[src/rtl/imm_decode_ctrl_if.sv]
// Handshake and bus signals between IF/ID, the immediate-decode controller and EX.
interface imm_decode_ctrl_if #(
  parameter int unsigned REG_W = 5
);
  localparam int unsigned INSTR_W = 32;
  localparam int unsigned MODE_W  = 3;

  logic                 in_valid;
  logic                 in_ready;
  logic [INSTR_W-1:0]   in_instr;
  logic                 flush;
  logic                 ex_memread;
  logic [REG_W-1:0]     ex_rt;
  logic                 out_valid;
  logic                 out_ready;
  logic [INSTR_W-1:0]   out_imm;
  logic [MODE_W-1:0]    out_mode;
  logic [REG_W-1:0]     out_rs;
  logic [REG_W-1:0]     out_rt;

  // Pipeline side: supplies instructions, hazard info and EX acceptance.
  modport master (
    output in_valid, in_instr, flush, ex_memread, ex_rt, out_ready,
    input  in_ready, out_valid, out_imm, out_mode, out_rs, out_rt
  );

  // Controller side.
  modport slave (
    input  in_valid, in_instr, flush, ex_memread, ex_rt, out_ready,
    output in_ready, out_valid, out_imm, out_mode, out_rs, out_rt
  );
endinterface

[src/rtl/imm_decode_ctrl.sv]
// ID-stage immediate-extension controller: decodes the extension mode from the
// opcode, registers the extended immediate and register fields into ID/EX,
// inserts load-use bubbles and honours flush.
// Optional: define IMM_DECODE_STALL_COUNT_EN to add a saturating stall_count port.
module imm_decode_ctrl #(
  parameter int unsigned LOAD_USE_BUBBLES = 1,
  parameter int unsigned REG_W            = 5
) (
  input  logic Clk,
  input  logic Reset,
`ifdef IMM_DECODE_STALL_COUNT_EN
  output logic [15:0] stall_count,
`endif
  imm_decode_ctrl_if.slave bus
);

  localparam int unsigned DATA_W = 32;
  localparam int unsigned MODE_W = 3;
  localparam int unsigned CNT_W  = 2;
  localparam logic [CNT_W-1:0] BUBBLE_INIT  = CNT_W'(LOAD_USE_BUBBLES - 1);
  localparam logic             MULTI_BUBBLE = (LOAD_USE_BUBBLES > 1);

  typedef enum logic [MODE_W-1:0] {
    MODE_NONE = 3'd0,
    MODE_SIGN = 3'd1,
    MODE_ZERO = 3'd2,
    MODE_LUI  = 3'd3,
    MODE_JUMP = 3'd4
  } mode_e;

  typedef enum logic {
    ST_RUN,
    ST_BUBBLE
  } state_e;

  state_e              state_q, state_d;
  logic [CNT_W-1:0]    cnt_q, cnt_d;
  logic                out_valid_q, out_valid_d;
  logic [DATA_W-1:0]   imm_q, imm_d;
  logic [MODE_W-1:0]   mode_q, mode_d;
  logic [REG_W-1:0]    rs_q, rs_d;
  logic [REG_W-1:0]    rt_q, rt_d;

  logic [5:0]          opcode;
  logic [15:0]         imm16;
  logic [REG_W-1:0]    instr_rs;
  logic [REG_W-1:0]    instr_rt;
  mode_e               dec_mode;
  logic [DATA_W-1:0]   dec_imm;
  logic                uses_rt;
  logic                hazard;
  logic                can_advance;
  logic                in_ready_c;

  assign opcode   = bus.in_instr[31:26];
  assign imm16    = bus.in_instr[15:0];
  assign instr_rs = REG_W'(bus.in_instr[25:21]);
  assign instr_rt = REG_W'(bus.in_instr[20:16]);

  // Extension mode and extended immediate from the opcode (pure wiring).
  always_comb begin
    dec_mode = MODE_SIGN;
    dec_imm  = {{16{imm16[15]}}, imm16};
    unique case (opcode)
      6'h00: begin
        dec_mode = MODE_NONE;
        dec_imm  = '0;
      end
      6'h0C, 6'h0D, 6'h0E: begin
        dec_mode = MODE_ZERO;
        dec_imm  = {16'h0000, imm16};
      end
      6'h0F: begin
        dec_mode = MODE_LUI;
        dec_imm  = {imm16, 16'h0000};
      end
      6'h02, 6'h03: begin
        dec_mode = MODE_JUMP;
        dec_imm  = {6'b0, bus.in_instr[25:0]};
      end
      default: begin
        dec_mode = MODE_SIGN;
        dec_imm  = {{16{imm16[15]}}, imm16};
      end
    endcase
  end

  // Load-use hazard: rt only matters for opcodes that read it as a source.
  always_comb begin
    uses_rt = 1'b0;
    case (opcode)
      6'h00, 6'h04, 6'h05, 6'h2B, 6'h29, 6'h28: uses_rt = 1'b1;
      default:                                  uses_rt = 1'b0;
    endcase
    hazard = bus.in_valid & bus.ex_memread & (bus.ex_rt != '0) &
             ((bus.ex_rt == instr_rs) | ((bus.ex_rt == instr_rt) & uses_rt));
  end

  assign can_advance = ~out_valid_q | bus.out_ready;

  // Next-state and handshake: flush beats hazard beats transfer.
  always_comb begin
    state_d     = state_q;
    cnt_d       = cnt_q;
    out_valid_d = out_valid_q;
    imm_d       = imm_q;
    mode_d      = mode_q;
    rs_d        = rs_q;
    rt_d        = rt_q;
    in_ready_c  = 1'b0;

    if (bus.flush) begin
      out_valid_d = 1'b0;
      state_d     = ST_RUN;
      cnt_d       = '0;
    end else begin
      unique case (state_q)
        ST_RUN: begin
          if (hazard) begin
            if (can_advance) begin
              out_valid_d = 1'b0;
              cnt_d       = BUBBLE_INIT;
              state_d     = MULTI_BUBBLE ? ST_BUBBLE : ST_RUN;
            end
          end else if (can_advance) begin
            in_ready_c = Reset;
            if (bus.in_valid) begin
              out_valid_d = 1'b1;
              imm_d       = dec_imm;
              mode_d      = dec_mode;
              rs_d        = instr_rs;
              rt_d        = instr_rt;
            end else begin
              out_valid_d = 1'b0;
            end
          end
        end
        ST_BUBBLE: begin
          out_valid_d = 1'b0;
          if (cnt_q <= CNT_W'(1)) begin
            cnt_d   = '0;
            state_d = ST_RUN;
          end else begin
            cnt_d = cnt_q - CNT_W'(1);
          end
        end
        default: begin
          state_d = ST_RUN;
          cnt_d   = '0;
        end
      endcase
    end
  end

  // State and ID/EX register with synchronous active-low reset.
  always_ff @(posedge Clk) begin
    if (!Reset) begin
      state_q     <= ST_RUN;
      cnt_q       <= '0;
      out_valid_q <= 1'b0;
      imm_q       <= '0;
      mode_q      <= '0;
      rs_q        <= '0;
      rt_q        <= '0;
    end else begin
      state_q     <= state_d;
      cnt_q       <= cnt_d;
      out_valid_q <= out_valid_d;
      imm_q       <= imm_d;
      mode_q      <= mode_d;
      rs_q        <= rs_d;
      rt_q        <= rt_d;
    end
  end

  assign bus.in_ready  = in_ready_c;
  assign bus.out_valid = out_valid_q;
  assign bus.out_imm   = imm_q;
  assign bus.out_mode  = mode_q;
  assign bus.out_rs    = rs_q;
  assign bus.out_rt    = rt_q;

`ifdef IMM_DECODE_STALL_COUNT_EN
  logic [15:0] stall_q, stall_d;

  // Saturating count of cycles where a valid instruction is held off.
  always_comb begin
    stall_d = stall_q;
    if (bus.in_valid && !in_ready_c && (stall_q != 16'hFFFF)) begin
      stall_d = stall_q + 16'd1;
    end
  end

  // Stall counter register; only reset clears it.
  always_ff @(posedge Clk) begin
    if (!Reset) begin
      stall_q <= '0;
    end else begin
      stall_q <= stall_d;
    end
  end

  assign stall_count = stall_q;
`else
  // Stall counter not built in this configuration.
`endif

endmodule
[src/flat_wrapper.sv]
// flat-port wrapper written by rule: the top's interface ports become plain ports
module imm_decode_ctrl_flat 
#(
  parameter int unsigned LOAD_USE_BUBBLES = 1,
  parameter int unsigned REG_W            = 5
)
  (Clk, Reset, bus_in_valid, bus_in_instr, bus_flush, bus_ex_memread, bus_ex_rt, bus_out_ready, bus_in_ready, bus_out_valid, bus_out_imm, bus_out_mode, bus_out_rs, bus_out_rt);
  imm_decode_ctrl_if #(.REG_W(REG_W)) bus_i ();
  input  logic Clk;
  input  logic Reset;
  input wire logic [$bits(bus_i.in_valid)-1:0] bus_in_valid;
  input wire logic [$bits(bus_i.in_instr)-1:0] bus_in_instr;
  input wire logic [$bits(bus_i.flush)-1:0] bus_flush;
  input wire logic [$bits(bus_i.ex_memread)-1:0] bus_ex_memread;
  input wire logic [$bits(bus_i.ex_rt)-1:0] bus_ex_rt;
  input wire logic [$bits(bus_i.out_ready)-1:0] bus_out_ready;
  output wire logic [$bits(bus_i.in_ready)-1:0] bus_in_ready;
  output wire logic [$bits(bus_i.out_valid)-1:0] bus_out_valid;
  output wire logic [$bits(bus_i.out_imm)-1:0] bus_out_imm;
  output wire logic [$bits(bus_i.out_mode)-1:0] bus_out_mode;
  output wire logic [$bits(bus_i.out_rs)-1:0] bus_out_rs;
  output wire logic [$bits(bus_i.out_rt)-1:0] bus_out_rt;
  assign bus_i.in_valid = bus_in_valid;
  assign bus_i.in_instr = bus_in_instr;
  assign bus_i.flush = bus_flush;
  assign bus_i.ex_memread = bus_ex_memread;
  assign bus_i.ex_rt = bus_ex_rt;
  assign bus_i.out_ready = bus_out_ready;
  assign bus_in_ready = bus_i.in_ready;
  assign bus_out_valid = bus_i.out_valid;
  assign bus_out_imm = bus_i.out_imm;
  assign bus_out_mode = bus_i.out_mode;
  assign bus_out_rs = bus_i.out_rs;
  assign bus_out_rt = bus_i.out_rt;
  imm_decode_ctrl #(.LOAD_USE_BUBBLES(LOAD_USE_BUBBLES), .REG_W(REG_W)) u_core (.Clk(Clk), .Reset(Reset), .bus(bus_i));
endmodule
[config.mk]
export PLATFORM = asap7
export DESIGN_NAME = imm_decode_ctrl_flat
export DESIGN_NICKNAME = d
export VERILOG_FILES = /design/src/rtl/imm_decode_ctrl_if.sv /design/src/rtl/imm_decode_ctrl.sv /design/src/flat_wrapper.sv
export SDC_FILE = /design/constraint.sdc
export NUM_CORES = 1
export LEC_CHECK = 0
export BUFFER_PORTS_ARGS = -buffer_cell BUFx2_ASAP7_75t_R
export CELL_PAD_IN_SITES_DETAIL_PLACEMENT = 1
export CELL_PAD_IN_SITES_GLOBAL_PLACEMENT = 2
export CORE_MARGIN = 2
export CORE_UTILIZATION = 35
export CORNER = BC
export DETAILED_ROUTE_END_ITERATION = 10
export PLACE_DENSITY_LB_ADDON = 0.1
export SYNTH_ARGS = -nofsm -noshare
export SYNTH_HDL_FRONTEND = slang
export SYNTH_SLANG_ARGS = --single-unit
export TNS_END_PERCENT = 30
[constraint.sdc]
# times in ps, capacitances in fF
create_clock -name Clk -period 345 [get_ports Clk]
set_input_delay 0 -clock Clk [delete_from_list [all_inputs] [get_ports Clk]]
set_output_delay 0 -clock Clk [all_outputs]
set_load 3 [all_outputs]
==> reports/summary.txt, run 1 <==
Status - complete, no violations
Pint - 331.8 uW
Clock tree sinks - 49
Routability Congestion - 0.5513
Max clock buf depth - 2
Yosys top cell area share - 35.95%
Cells after Synth - 332
Top cells by area, synth - DFFHQNx1, OA211x2, AO21x1
Worst reg2reg setup slack - 138 ps
Setup violators final - 0
Postcts setup bufs - 0
Max-cap violations - 0
DR vias/cell - 6.664
Fin crit period - 206.8 ps
Worst flop-to-flop path endpoint - u_core.bus.out_imm[9]
Core ar. - 108.6 um^2
Area grow syn2layout - 30.01%
P_leak - 0.03520 uW
Clock Skew - 3.895 ps
Critical Path End Type - register
Post-synthesis sequential element count - 49
Clock slew at reported path FFs - 33 ps
Post-route clock period utilization - 59.94%
IO Port Bufs - 89
Fillers - 802
DR iter-0 viols - 79
I/O pin count - 90
Pins Over Slew Limit - 0
Post-Route WL - 1213 um
Post-Route Setup TNS - 0 ps
Pwr Total - 464.2 uW
Worst VDD drop - 2430 uV
Worst R2R Path Depth - 5
Post-Syn Area per Cell - 0.1197 um^2
Die area - 214.8 um^2
Final hold vios - 0
Logic pwr share - 26.3%
Number of global-route vias before repair - 3451
Rows - 38
Via Count - 3612
Worst hold slack - 2.102 ps
Worst path top cell family by delay - compound AO/OA/AOI/OAI gates
RSZ-0062 raised after global routing - no
Die Y - 14.66 um
Least-Margin Pin Slew - 180.0 ps
Hold path start - bus_flush
Critical-path top delay cell - DFFHQNx1
Hold path depth - 5
DR WL M3 - 552 um
ANT cells - 0
CP arrival - 250 ps
Synthesized Nets - 375
Post-synthesis sequential area ratio - 35.95%
YS warnings - 1
CTS root buffer - BUFx2
Yosys top cell by area - DFFHQNx1
Synth unique cells - 24
NumNets Final - 509
Hold WC Path Type - in -> reg
Fraction of layout cells with a size suffix above 1 - 59.66%
Pwr dens - 8983 nW/um^2
GRT Residual Overflow - 0
Hold Path End - u_core.state_q
Resized cells post-CTS - 0
Net switching power - 132.4 uW
Switching Fraction - 28.52%
Initial core utilization - 36.60%
Rel. slew slack - 43.76%
Post-route ant nets - 0
DRC Markers - 0
Worst path max stage delay - 50 ps
HPWL after DPL - 857.1 um
Maximum number of pins on one net before global-route repair - 72
H-Tree Depth - 2
Mapped Area - 39.75 um^2
Drt wl/cell - 2.238 um
WL M4 - 97 um
Flop pwr share - 49.4%
R2r startpoint - u_core.state_q
Clock power share - 24.2%
Cell Chain, Critical Path - INVx1 > OR4x1 > BUFx3 > OA211x2 > AO21x2
Clk Latency, worst-skew pair - 43 ps
M2 WL - 497 um
CTS tree - done
Req. time, crit path - 388 ps
Fmax achieved - 4835 MHz
Crit path launch type - register
CP Class - reg -> reg
Num CTS Buffers - 5
Die width - 14.66 um
First-pass GRT wire length - 1851 um
Total Routing Usage GR - 6.749%
Crit path buf inv count - 2
CP Max Fanout - 45
DRT Pass-1 Iters - 4
Final core occ - 47.58%
Post-CTS Hold Buffers - 63
-- logic make-up (layout without fill, tap and decap cells) --
logic type                after synthesis  count (layout)  synth area share (%)
and+or+nand+nor                        62              62                 13.98
DFF                                    49              49                 35.95
xor gates and xnor gates               10              10                 4.035
AOI/OAI and AO/OA                     127             127                 33.86
buffers and inverters                  84             218                 12.18
-- worst min-delay path: stages --
cell and delay (ps):
BUFx2 10, BUFx2 12, BUFx2 13, OR3x1 14, NOR2x1 9
-- stage by stage --
step / setup WS (ps) / std cells / cell area [um^2]
6_report: 138.2 / 542 / 51.67
5_1_grt: 130.6 / 542 / 51.67
4_1_cts: 138.5 / 542 / 51.67
3_5_place_dp: 118.4 / 472 / 46.41
3_3_place_gp: 118.7 / 472 / 46.41
2_1_floorplan: 157.7 / 332 / 39.75
-- Yosys cell counts (all sizes together) --
master,count
AND2,15
AND3,24
AND4,4
AND5,1
AO21,48
AO32,12
AOI21,1
BUF,30
DFFHQN,49
INV,54
NAND2,2
NOR2,9
OA21,18
OA211,47
OAI21,1
OR2,3
OR3,2
OR4,1
OR5,1
XNOR2,9
XOR2,1
-- per-layer routing --
layer  GRT usage [%]  up-vias  share of wire (%)
M1                 -     1418                  -
M5             2.469        0                5.4
M6                 0        0                  0
M2             15.24     1974                 41
M3             12.68      167                 46
M4             2.635       53                8.0
M7                 0        -                  0
-- registers in the layout (all words and copies together) (netlist names) --
| register | cells |
|---|---|
| u_core.bus.out_imm | 32 |
| u_core.bus.out_mode | 3 |
| u_core.bus.out_rs | 5 |
| u_core.bus.out_rt | 5 |
| u_core.bus.out_valid | 1 |
| u_core.cnt_q | 2 |
| u_core.state_q | 1 |
-- layout by cell type, fill, tap and decap left out, drive strengths merged, types with 2 or more instances in the layout --
master | Yosys | final
NOR2 | 9 | 9
DFFHQN | 49 | 49
INV | 54 | 55
AND2 | 15 | 15
BUF | 30 | 163
OA211 | 47 | 47
OR2 | 3 | 3
AND4 | 4 | 4
AO32 | 12 | 12
AO21 | 48 | 48
OR3 | 2 | 2
XNOR2 | 9 | 9
AND3 | 24 | 24
OA21 | 18 | 18
NAND2 | 2 | 2
-- area by class of cell --
cell class / count / area, um^2 / share of cell area, %
clock inverters: 1 / 0.07290 / 0.1411
well taps: 76 / 2.216 / 4.289
repair buffers: 157 / 11.52 / 22.29
flip-flops and latches: 49 / 14.29 / 27.65
multi-input cells: 199 / 20.62 / 39.90
clock buffers: 6 / 0.5978 / 1.157
inverters: 54 / 2.362 / 4.571
-- worst max path at each step --
| stage | from | to | depth (start not counted) |
|---|---|---|---|
| floorplan | u_core.state_q | u_core.bus.out_imm[17] | 6 |
| global placement | bus_in_instr[29] | u_core.bus.out_imm[20] | 8 |
| detailed placement | bus_in_instr[29] | u_core.bus.out_imm[20] | 8 |
| CTS | u_core.state_q | u_core.bus.out_mode[1] | 6 |
| global route | u_core.state_q | u_core.bus.out_imm[15] | 5 |
| finish | u_core.state_q | u_core.bus.out_imm[9] | 5 |
-- power by group through the flow --
stage / Clock [uW] / Sequential (uW) / Combinational [uW]
after floorplan: 0 / 237 / 75.1
after global placement: 0 / 238 / 107
after detailed placement: 0 / 238 / 108
after CTS: 115 / 230 / 123
after global routing: 120 / 230 / 129
final: 112 / 230 / 122
Power figures use the tool's default switching activity.
==> run 2: changes to the inputs <==
--- a/config.mk
+++ b/config.mk
@@ -9,7 +9,7 @@
 export CELL_PAD_IN_SITES_DETAIL_PLACEMENT = 1
 export CELL_PAD_IN_SITES_GLOBAL_PLACEMENT = 2
 export CORE_MARGIN = 2
-export CORE_UTILIZATION = 35
+export CORE_UTILIZATION = 32
 export CORNER = BC
 export DETAILED_ROUTE_END_ITERATION = 10
 export PLACE_DENSITY_LB_ADDON = 0.1
==> constraint.sdc (replaced) <==
# times in ps, capacitances in fF
create_clock -name Clk -period 201 [get_ports Clk]
set_input_delay 0 -clock Clk [delete_from_list [all_inputs] [get_ports Clk]]
set_output_delay 0 -clock Clk [all_outputs]
set_load 3 [all_outputs]
==> run 2 against run 1 <==
Against the previous run:
- via count is 1.3% higher
- non-clock buffer count is 7 higher
- global-route usage is 0.34 points lower
- highest routed layer unchanged
- register-to-register slack worse by 120 ps
- critical endpoint is now bus_in_ready
- sequential share of layout area is 0.52 points lower
- final cell count is 2.2% higher
==> reports/summary.txt, run 2 (synthesis results as in run 1) <==
Net switching power - 233.4 uW (+76%)
Max clock buf depth - 2 (unchanged)
CP arrival - 193 ps (-57 ps)
Post-Route WL - 1252 um (+3.2%)
Critical-path top delay cell - AO32x2
Drt wl/cell - 2.260 um (+0.98%)
Routability Congestion - 0.5324 (-3.4%)
Critical Path End Type - primary output
Status - complete, no violations
Max-cap violations - 0 (unchanged)
Flop pwr share - 48.3% (-1.1 points)
IO Port Bufs - 89 (unchanged)
Clock Skew - 2.643 ps (-1.252 ps)
First-pass GRT wire length - 1895 um (+2.4%)
Setup violators final - 0 (unchanged)
Placed cells - 484 (+2.5%)
Clk Latency, worst-skew pair - 44 ps (about the same)
Largest register FFs - 32 (unchanged)
Post-route clock period utilization - 96.00%
I/O pin count - 90 (unchanged)
ANT cells - 0 (unchanged)
Crit path buf inv count - 5 (+3)
DRT Pass-1 Iters - 4 (unchanged)
Rows - 40 (+5.3%)
NumNets Final - 516 (+1.4%)
Hold WC Path Type - in -> reg
Post-Route Setup TNS - 0 ps (unchanged)
Logic pwr share - 26.1% (-0.2 points)
Fin cells - 554 (+2.2%)
Worst VDD drop - 5883 uV (+140%)
GRT Residual Overflow - 0 (unchanged)
Postcts setup bufs - 0 (unchanged)
DRC Markers - 0 (unchanged)
GRT M3 Usage - 11.51% (-1.2 points)
P_leak - 0.03612 uW (+2.6%)
Least-Margin Pin Slew - 100.7 ps (-79.24 ps)
M2 Use GR - 15.33% (+0.093 points)
Pint - 580.4 uW (+75%)
CTS tree - done
Worst path max stage delay - 38 ps (-13 ps)
Fin crit period - 193.0 ps
RSZ-0062 raised after global routing - no
Clock slew at reported path FFs - 21 ps (-11 ps)
Die Y - 15.14 um (+3.3%)
HPWL after DPL - 901.5 um (+5.2%)
Number of global-route vias before repair - 3453 (+0.058%)
Pins Over Slew Limit - 0 (unchanged)
Fraction of layout cells with a size suffix above 1 - 60.34% (+0.68 points)
Core ar. - 119.6 um^2 (+10%)
Fmax achieved - 5183 MHz
Via Count - 3659 (+1.3%)
Area grow syn2layout - 32.50%
Total Routing Usage GR - 6.412% (-0.34 points)
Cell Chain, Critical Path - BUFx2 > BUFx2 > INVx1 > OA211x2 > OA21x2 > AO32x2 > BUFx4f > NOR2x1 > AND3x1 > BUFx2
Die width - 15.14 um (+3.3%)
Die area - 229.3 um^2 (+6.8%)
DR vias/cell - 6.605 (-0.89%)
Num CTS Buffers - 5 (unchanged)
DR iter-0 viols - 97 (+23%)
Rel. slew slack - 68.52% (+25 points)
Pwr dens - 15450 nW/um^2 (+72%)
Placed cell area - 47.34 um^2 (+2.0%)
Clock tree sinks - 49 (unchanged)
Crit path launch type - input port
M4 Usage GRT - 2.597% (-0.038 points)
CP Class - in -> out
CTS root buffer - BUFx4
Switching Fraction - 28.68% (+0.16 points)
Worst hold slack - 0.6679 ps (-1.434 ps)
Most frequent cells in the layout - BUFx2, INVx1, DFFHQNx1, OA211x2, AO21x1
Commonest non-fill, non-tap cell in the layout - BUFx2
Most Crowded Layer GR - M2
Maximum number of pins on one net before global-route repair - 28 (-61%)
H-Tree Depth - 2 (unchanged)
Post-Layout Inst Area - 52.66 um^2 (+1.9%)
Post-route ant nets - 0 (unchanged)
Most used cell, CP - BUFx2
Clock power share - 25.6% (+1.4 points)
Pwr Total - 813.8 uW (+75%)
Worst path top cell family by delay - compound AO/OA/AOI/OAI gates
Initial core utilization - 33.24% (-3.4 points)
CP Max Fanout - 15 (-67%)
Req. time, crit path - 201 ps (-187 ps)
Final hold vios - 0 (unchanged)
-- run 2: changes by cell type in the layout (fill, tap and decap cells not counted) --
cell / previous run / this run
BUFx2: 157 / 152
BUFx12: 1 / 0
BUFx3: 5 / 10
BUFx6f: 0 / 2
BUFx4f: 0 / 2
BUFx4: 0 / 5
-- run 2: per-layer routing --
metal / wire length [um] / share of wire [%]
M6: 0 / 0
M7: 0 / 0
M3: 543 / 43
M5: 59 / 4.7
M2: 531 / 42
M4: 117 / 9.3
-- run 2: layout make-up --
type / count / area (um^2)
Fill cell: 866 / 66.89
Multi-Input combinational cell: 199 / 20.62
Sequential cell: 49 / 14.29
Timing Repair Buffer: 164 / 12.29
Inverter: 54 / 2.362
Tap cell: 80 / 2.333
Clock buffer: 7 / 0.6998
Clock inverter: 1 / 0.07290
-- run 2: power groups by stage --
| stage | combinational (uW) | clock (uW) | sequential (uW) |
|---|---|---|---|
| floorplan | 129 | 0 | 407 |
| global placement | 188 | 0 | 408 |
| detailed placement | 188 | 0 | 408 |
| CTS | 215 | 212 | 393 |
| global route | 224 | 220 | 394 |
| finish | 212 | 208 | 393 |
-- run 2: worst reg2reg max path, stage delays in order, from the launching register on --
cell and delay, ps:
DFFHQNx1 45, NOR2x1 15, OR4x1 37, BUFx3 30, OA211x2 40, AO21x2 18
-- run 2: through the flow --
stage               worst slack (ps)  utilization (%)
floorplan                      13.74                -
global placement               8.860            39.60
detailed placement             7.169            39.60
CTS                            6.941            44.02
global route                   2.406            44.05
finish                         8.045            44.05
-- run 2: worst paths after layout --
path / start / endpoint / slack [ps] / cells after the start
max: bus_in_instr[28] / bus_in_ready / 8 / 10
min: bus_flush / u_core.state_q / 0.7 / 5
max reg2reg: u_core.bus.out_valid / u_core.bus.out_rs[4] / 16 / 5
min reg2reg: u_core.cnt_q[1] / u_core.state_q / 46 / 2
-- run 2: what timing repair did --
item,in CTS,in global routing
gates resized for setup,0,1
hold endpoints to repair,37,0
endpoints found under the setup margin,0,1
hold buffers,62,0
==> run 3: changes to the inputs <==
--- a/config.mk
+++ b/config.mk
@@ -5,13 +5,13 @@
 export SDC_FILE = /design/constraint.sdc
 export NUM_CORES = 1
 export LEC_CHECK = 0
-export BUFFER_PORTS_ARGS = -buffer_cell BUFx2_ASAP7_75t_R
 export CELL_PAD_IN_SITES_DETAIL_PLACEMENT = 1
 export CELL_PAD_IN_SITES_GLOBAL_PLACEMENT = 2
 export CORE_MARGIN = 2
-export CORE_UTILIZATION = 32
+export CORE_UTILIZATION = 38
 export CORNER = BC
 export DETAILED_ROUTE_END_ITERATION = 10
+export DONT_BUFFER_PORTS = 1
 export PLACE_DENSITY_LB_ADDON = 0.1
 export SYNTH_ARGS = -nofsm -noshare
 export SYNTH_HDL_FRONTEND = slang
==> run 3 against run 2 <==
Against the previous run:
- via count shrank 3.2%
- combinational power decreased by 10%
- first-iteration DRC count up 8.2%
- flip-flop and latch count is the same
- largest power group unchanged
- highest routed layer unchanged
==> reports/summary.txt, run 3 (synthesis results as in run 1) <==
Fin cells - 509 (-8.1%)
M2 WL - 471 um (-11%)
Worst path top cell family by delay - compound AO/OA/AOI/OAI gates
Placed cells - 383 (-21%)
Placed cell area - 40.21 um^2 (-15%)
Clock slew at reported path FFs - 35 ps (+14 ps)
Worst R2R Path Depth - 6 (+1)
Final hold vios - 0 (unchanged)
Pwr dens - 15420 nW/um^2 (-0.23%)
Rows - 37 (-7.5%)
Area grow syn2layout - 24.43%
Worst reg2reg setup slack - 7 ps (-9 ps)
IO Port Bufs - 0 (-100%)
Commonest non-fill, non-tap cell in the layout - BUFx2
Post-Layout Inst Area - 49.46 um^2 (-6.1%)
Pins Over Slew Limit - 0 (unchanged)
Worst flop-to-flop path endpoint - u_core.bus.out_imm[4]
NumNets Final - 477 (-7.6%)
Fraction of layout cells with a size suffix above 1 - 56.78% (-3.6 points)
Crit path buf inv count - 2 (-3)
DR WL M3 - 566 um (+4.2%)
Req. time, crit path - 246 ps (+45 ps)
Least-Margin Pin Slew - 145.4 ps (+44.67 ps)
RSZ-0062 raised after global routing - no
Num CTS Buffers - 5 (unchanged)
Number of global-route vias before repair - 3322 (-3.8%)
Die width - 14.23 um (-6.1%)
GRT Residual Overflow - 0 (unchanged)
Cell Chain, Critical Path - NOR2x1 > OR4x1 > BUFx6f > OA211x2 > AO21x2 > BUFx2
Post-Route WL - 1279 um (+2.2%)
Total Routing Usage GR - 7.351% (+0.94 points)
DRC Markers - 0 (unchanged)
Core ar. - 101.4 um^2 (-15%)
Rel. slew slack - 54.57% (-14 points)
R2r startpoint - u_core.bus.out_valid
Post-route ant nets - 0 (unchanged)
Die Y - 14.23 um (-6.1%)
Maximum number of pins on one net before global-route repair - 57 (+100%)
CTS tree - done
Hold WC Path Type - in -> reg
Max clock buf depth - 2 (unchanged)
Die area - 202.4 um^2 (-12%)
DR vias/cell - 6.957 (+5.3%)
Hold path depth - 4 (-1)
CP Max Fanout - 45 (+30)
Post-route clock period utilization - 96.74% (+0.74 points)
Largest register FFs - 32 (unchanged)
Final core occ - 48.76% (+4.7 points)
CP Class - reg -> reg
Critical Path End Type - register
CP arrival - 239 ps (+46 ps)
Hold Path End - u_core.bus.out_imm[20]
Clock tree sinks - 49 (unchanged)
Routability Congestion - 0.5327 (about the same)
Critical-path top delay cell - DFFHQNx1
Fillers - 759 (-12%)
CTS root buffer - BUFx2
P_leak - 0.03418 uW (-5.4%)
DR iter-0 viols - 105 (+8.2%)
Drt wl/cell - 2.513 um (+11%)
Hold path start - bus_in_instr[4]
Crit path launch type - register
Max-cap violations - 0 (unchanged)
DRT Pass-1 Iters - 4 (unchanged)
Post-Route Setup TNS - 0 ps (unchanged)
Worst path max stage delay - 47 ps (+10 ps)
ANT cells - 0 (unchanged)
WL M4 - 163 um (+39%)
First-pass GRT wire length - 1850 um (-2.4%)
Status - complete, no violations
Clk Latency, worst-skew pair - 42 ps (-2 ps)
I/O pin count - 90 (unchanged)
Clock Skew - 3.159 ps (+0.5156 ps)
CP Launch Point - u_core.bus.out_valid
Fmax achieved - 5143 MHz (-0.76%)
Most frequent cells in the layout - BUFx2, INVx1, DFFHQNx1, OA211x2, AO21x1
HPWL after DPL - 811.7 um (-10%)
Via Count - 3541 (-3.2%)
Worst VDD drop - 4492 uV (-24%)
Fin crit period - 194.4 ps (+1.485 ps)
Initial core utilization - 39.19% (+5.9 points)
H-Tree Depth - 2 (unchanged)
Worst hold slack - 1.720 ps (+1.052 ps)
Setup violators final - 0 (unchanged)
Resized cells post-CTS - 0 (unchanged)
## run 3: cell types whose count changed in the layout (fill, tap and decap cells not counted), sizes merged
cell | before | now
BUF | 171 | 132
## run 3: report_power, final
part,total (uW),switching (uW),internal [uW],leakage (uW)
sequential,394,5.03,389,0.00802
clock,179,124,55.2,0.000397
combinational,190,91.4,98.4,0.0258
total,763,220,542,0.0342
## run 3: final cells by class
cell class	instances	area, um^2	share of cell area (%)
sequential	49	14.29	28.89
timing repair buffer	125	9.404	19.02
clock inverter	1	0.07290	0.1474
inverter	54	2.362	4.776
multi-input combinational	199	20.62	41.69
tap	74	2.158	4.363
clock buffer	7	0.5540	1.120
## run 3: worst max path at each step
stage	endpoint	slack, ps	cells past startpoint
after floorplan	u_core.bus.out_imm[17]	14	6
after global placement	u_core.bus.out_imm[12]	18	7
after detailed placement	u_core.bus.out_rs[4]	15	5
after CTS	u_core.bus.out_rs[4]	5	6
after global routing	u_core.bus.out_imm[4]	2	6
final	u_core.bus.out_imm[4]	7	6
## run 3: stage by stage
step	total power, uW	setup slack, ps
2_1_floorplan	536.3	13.74
6_report	762.5	6.561
3_5_place_dp	535.4	14.72
5_1_grt	786.5	1.906
4_1_cts	757.5	4.779
3_3_place_gp	534.9	18.15
## run 3: repair_timing
item                       CTS  global route
hold buffers               101            16
setup endpoints to repair    0            27
hold endpoints to repair    49            22
setup buffers                0             1
## run 3: metal layers
metal	track usage, %	part of all wire, %	vias up
M2	15.09	37	1937
M3	14.09	44	200
M4	4.249	13	49
M7	0	0	-
M1	-	-	1355
M6	0	0	0
M5	2.602	6.0	0
## run 3: worst min-delay path: stages
cell and delay (ps):
BUFx2 12, AO32x1 16, OA21x2 16, AO21x2 16
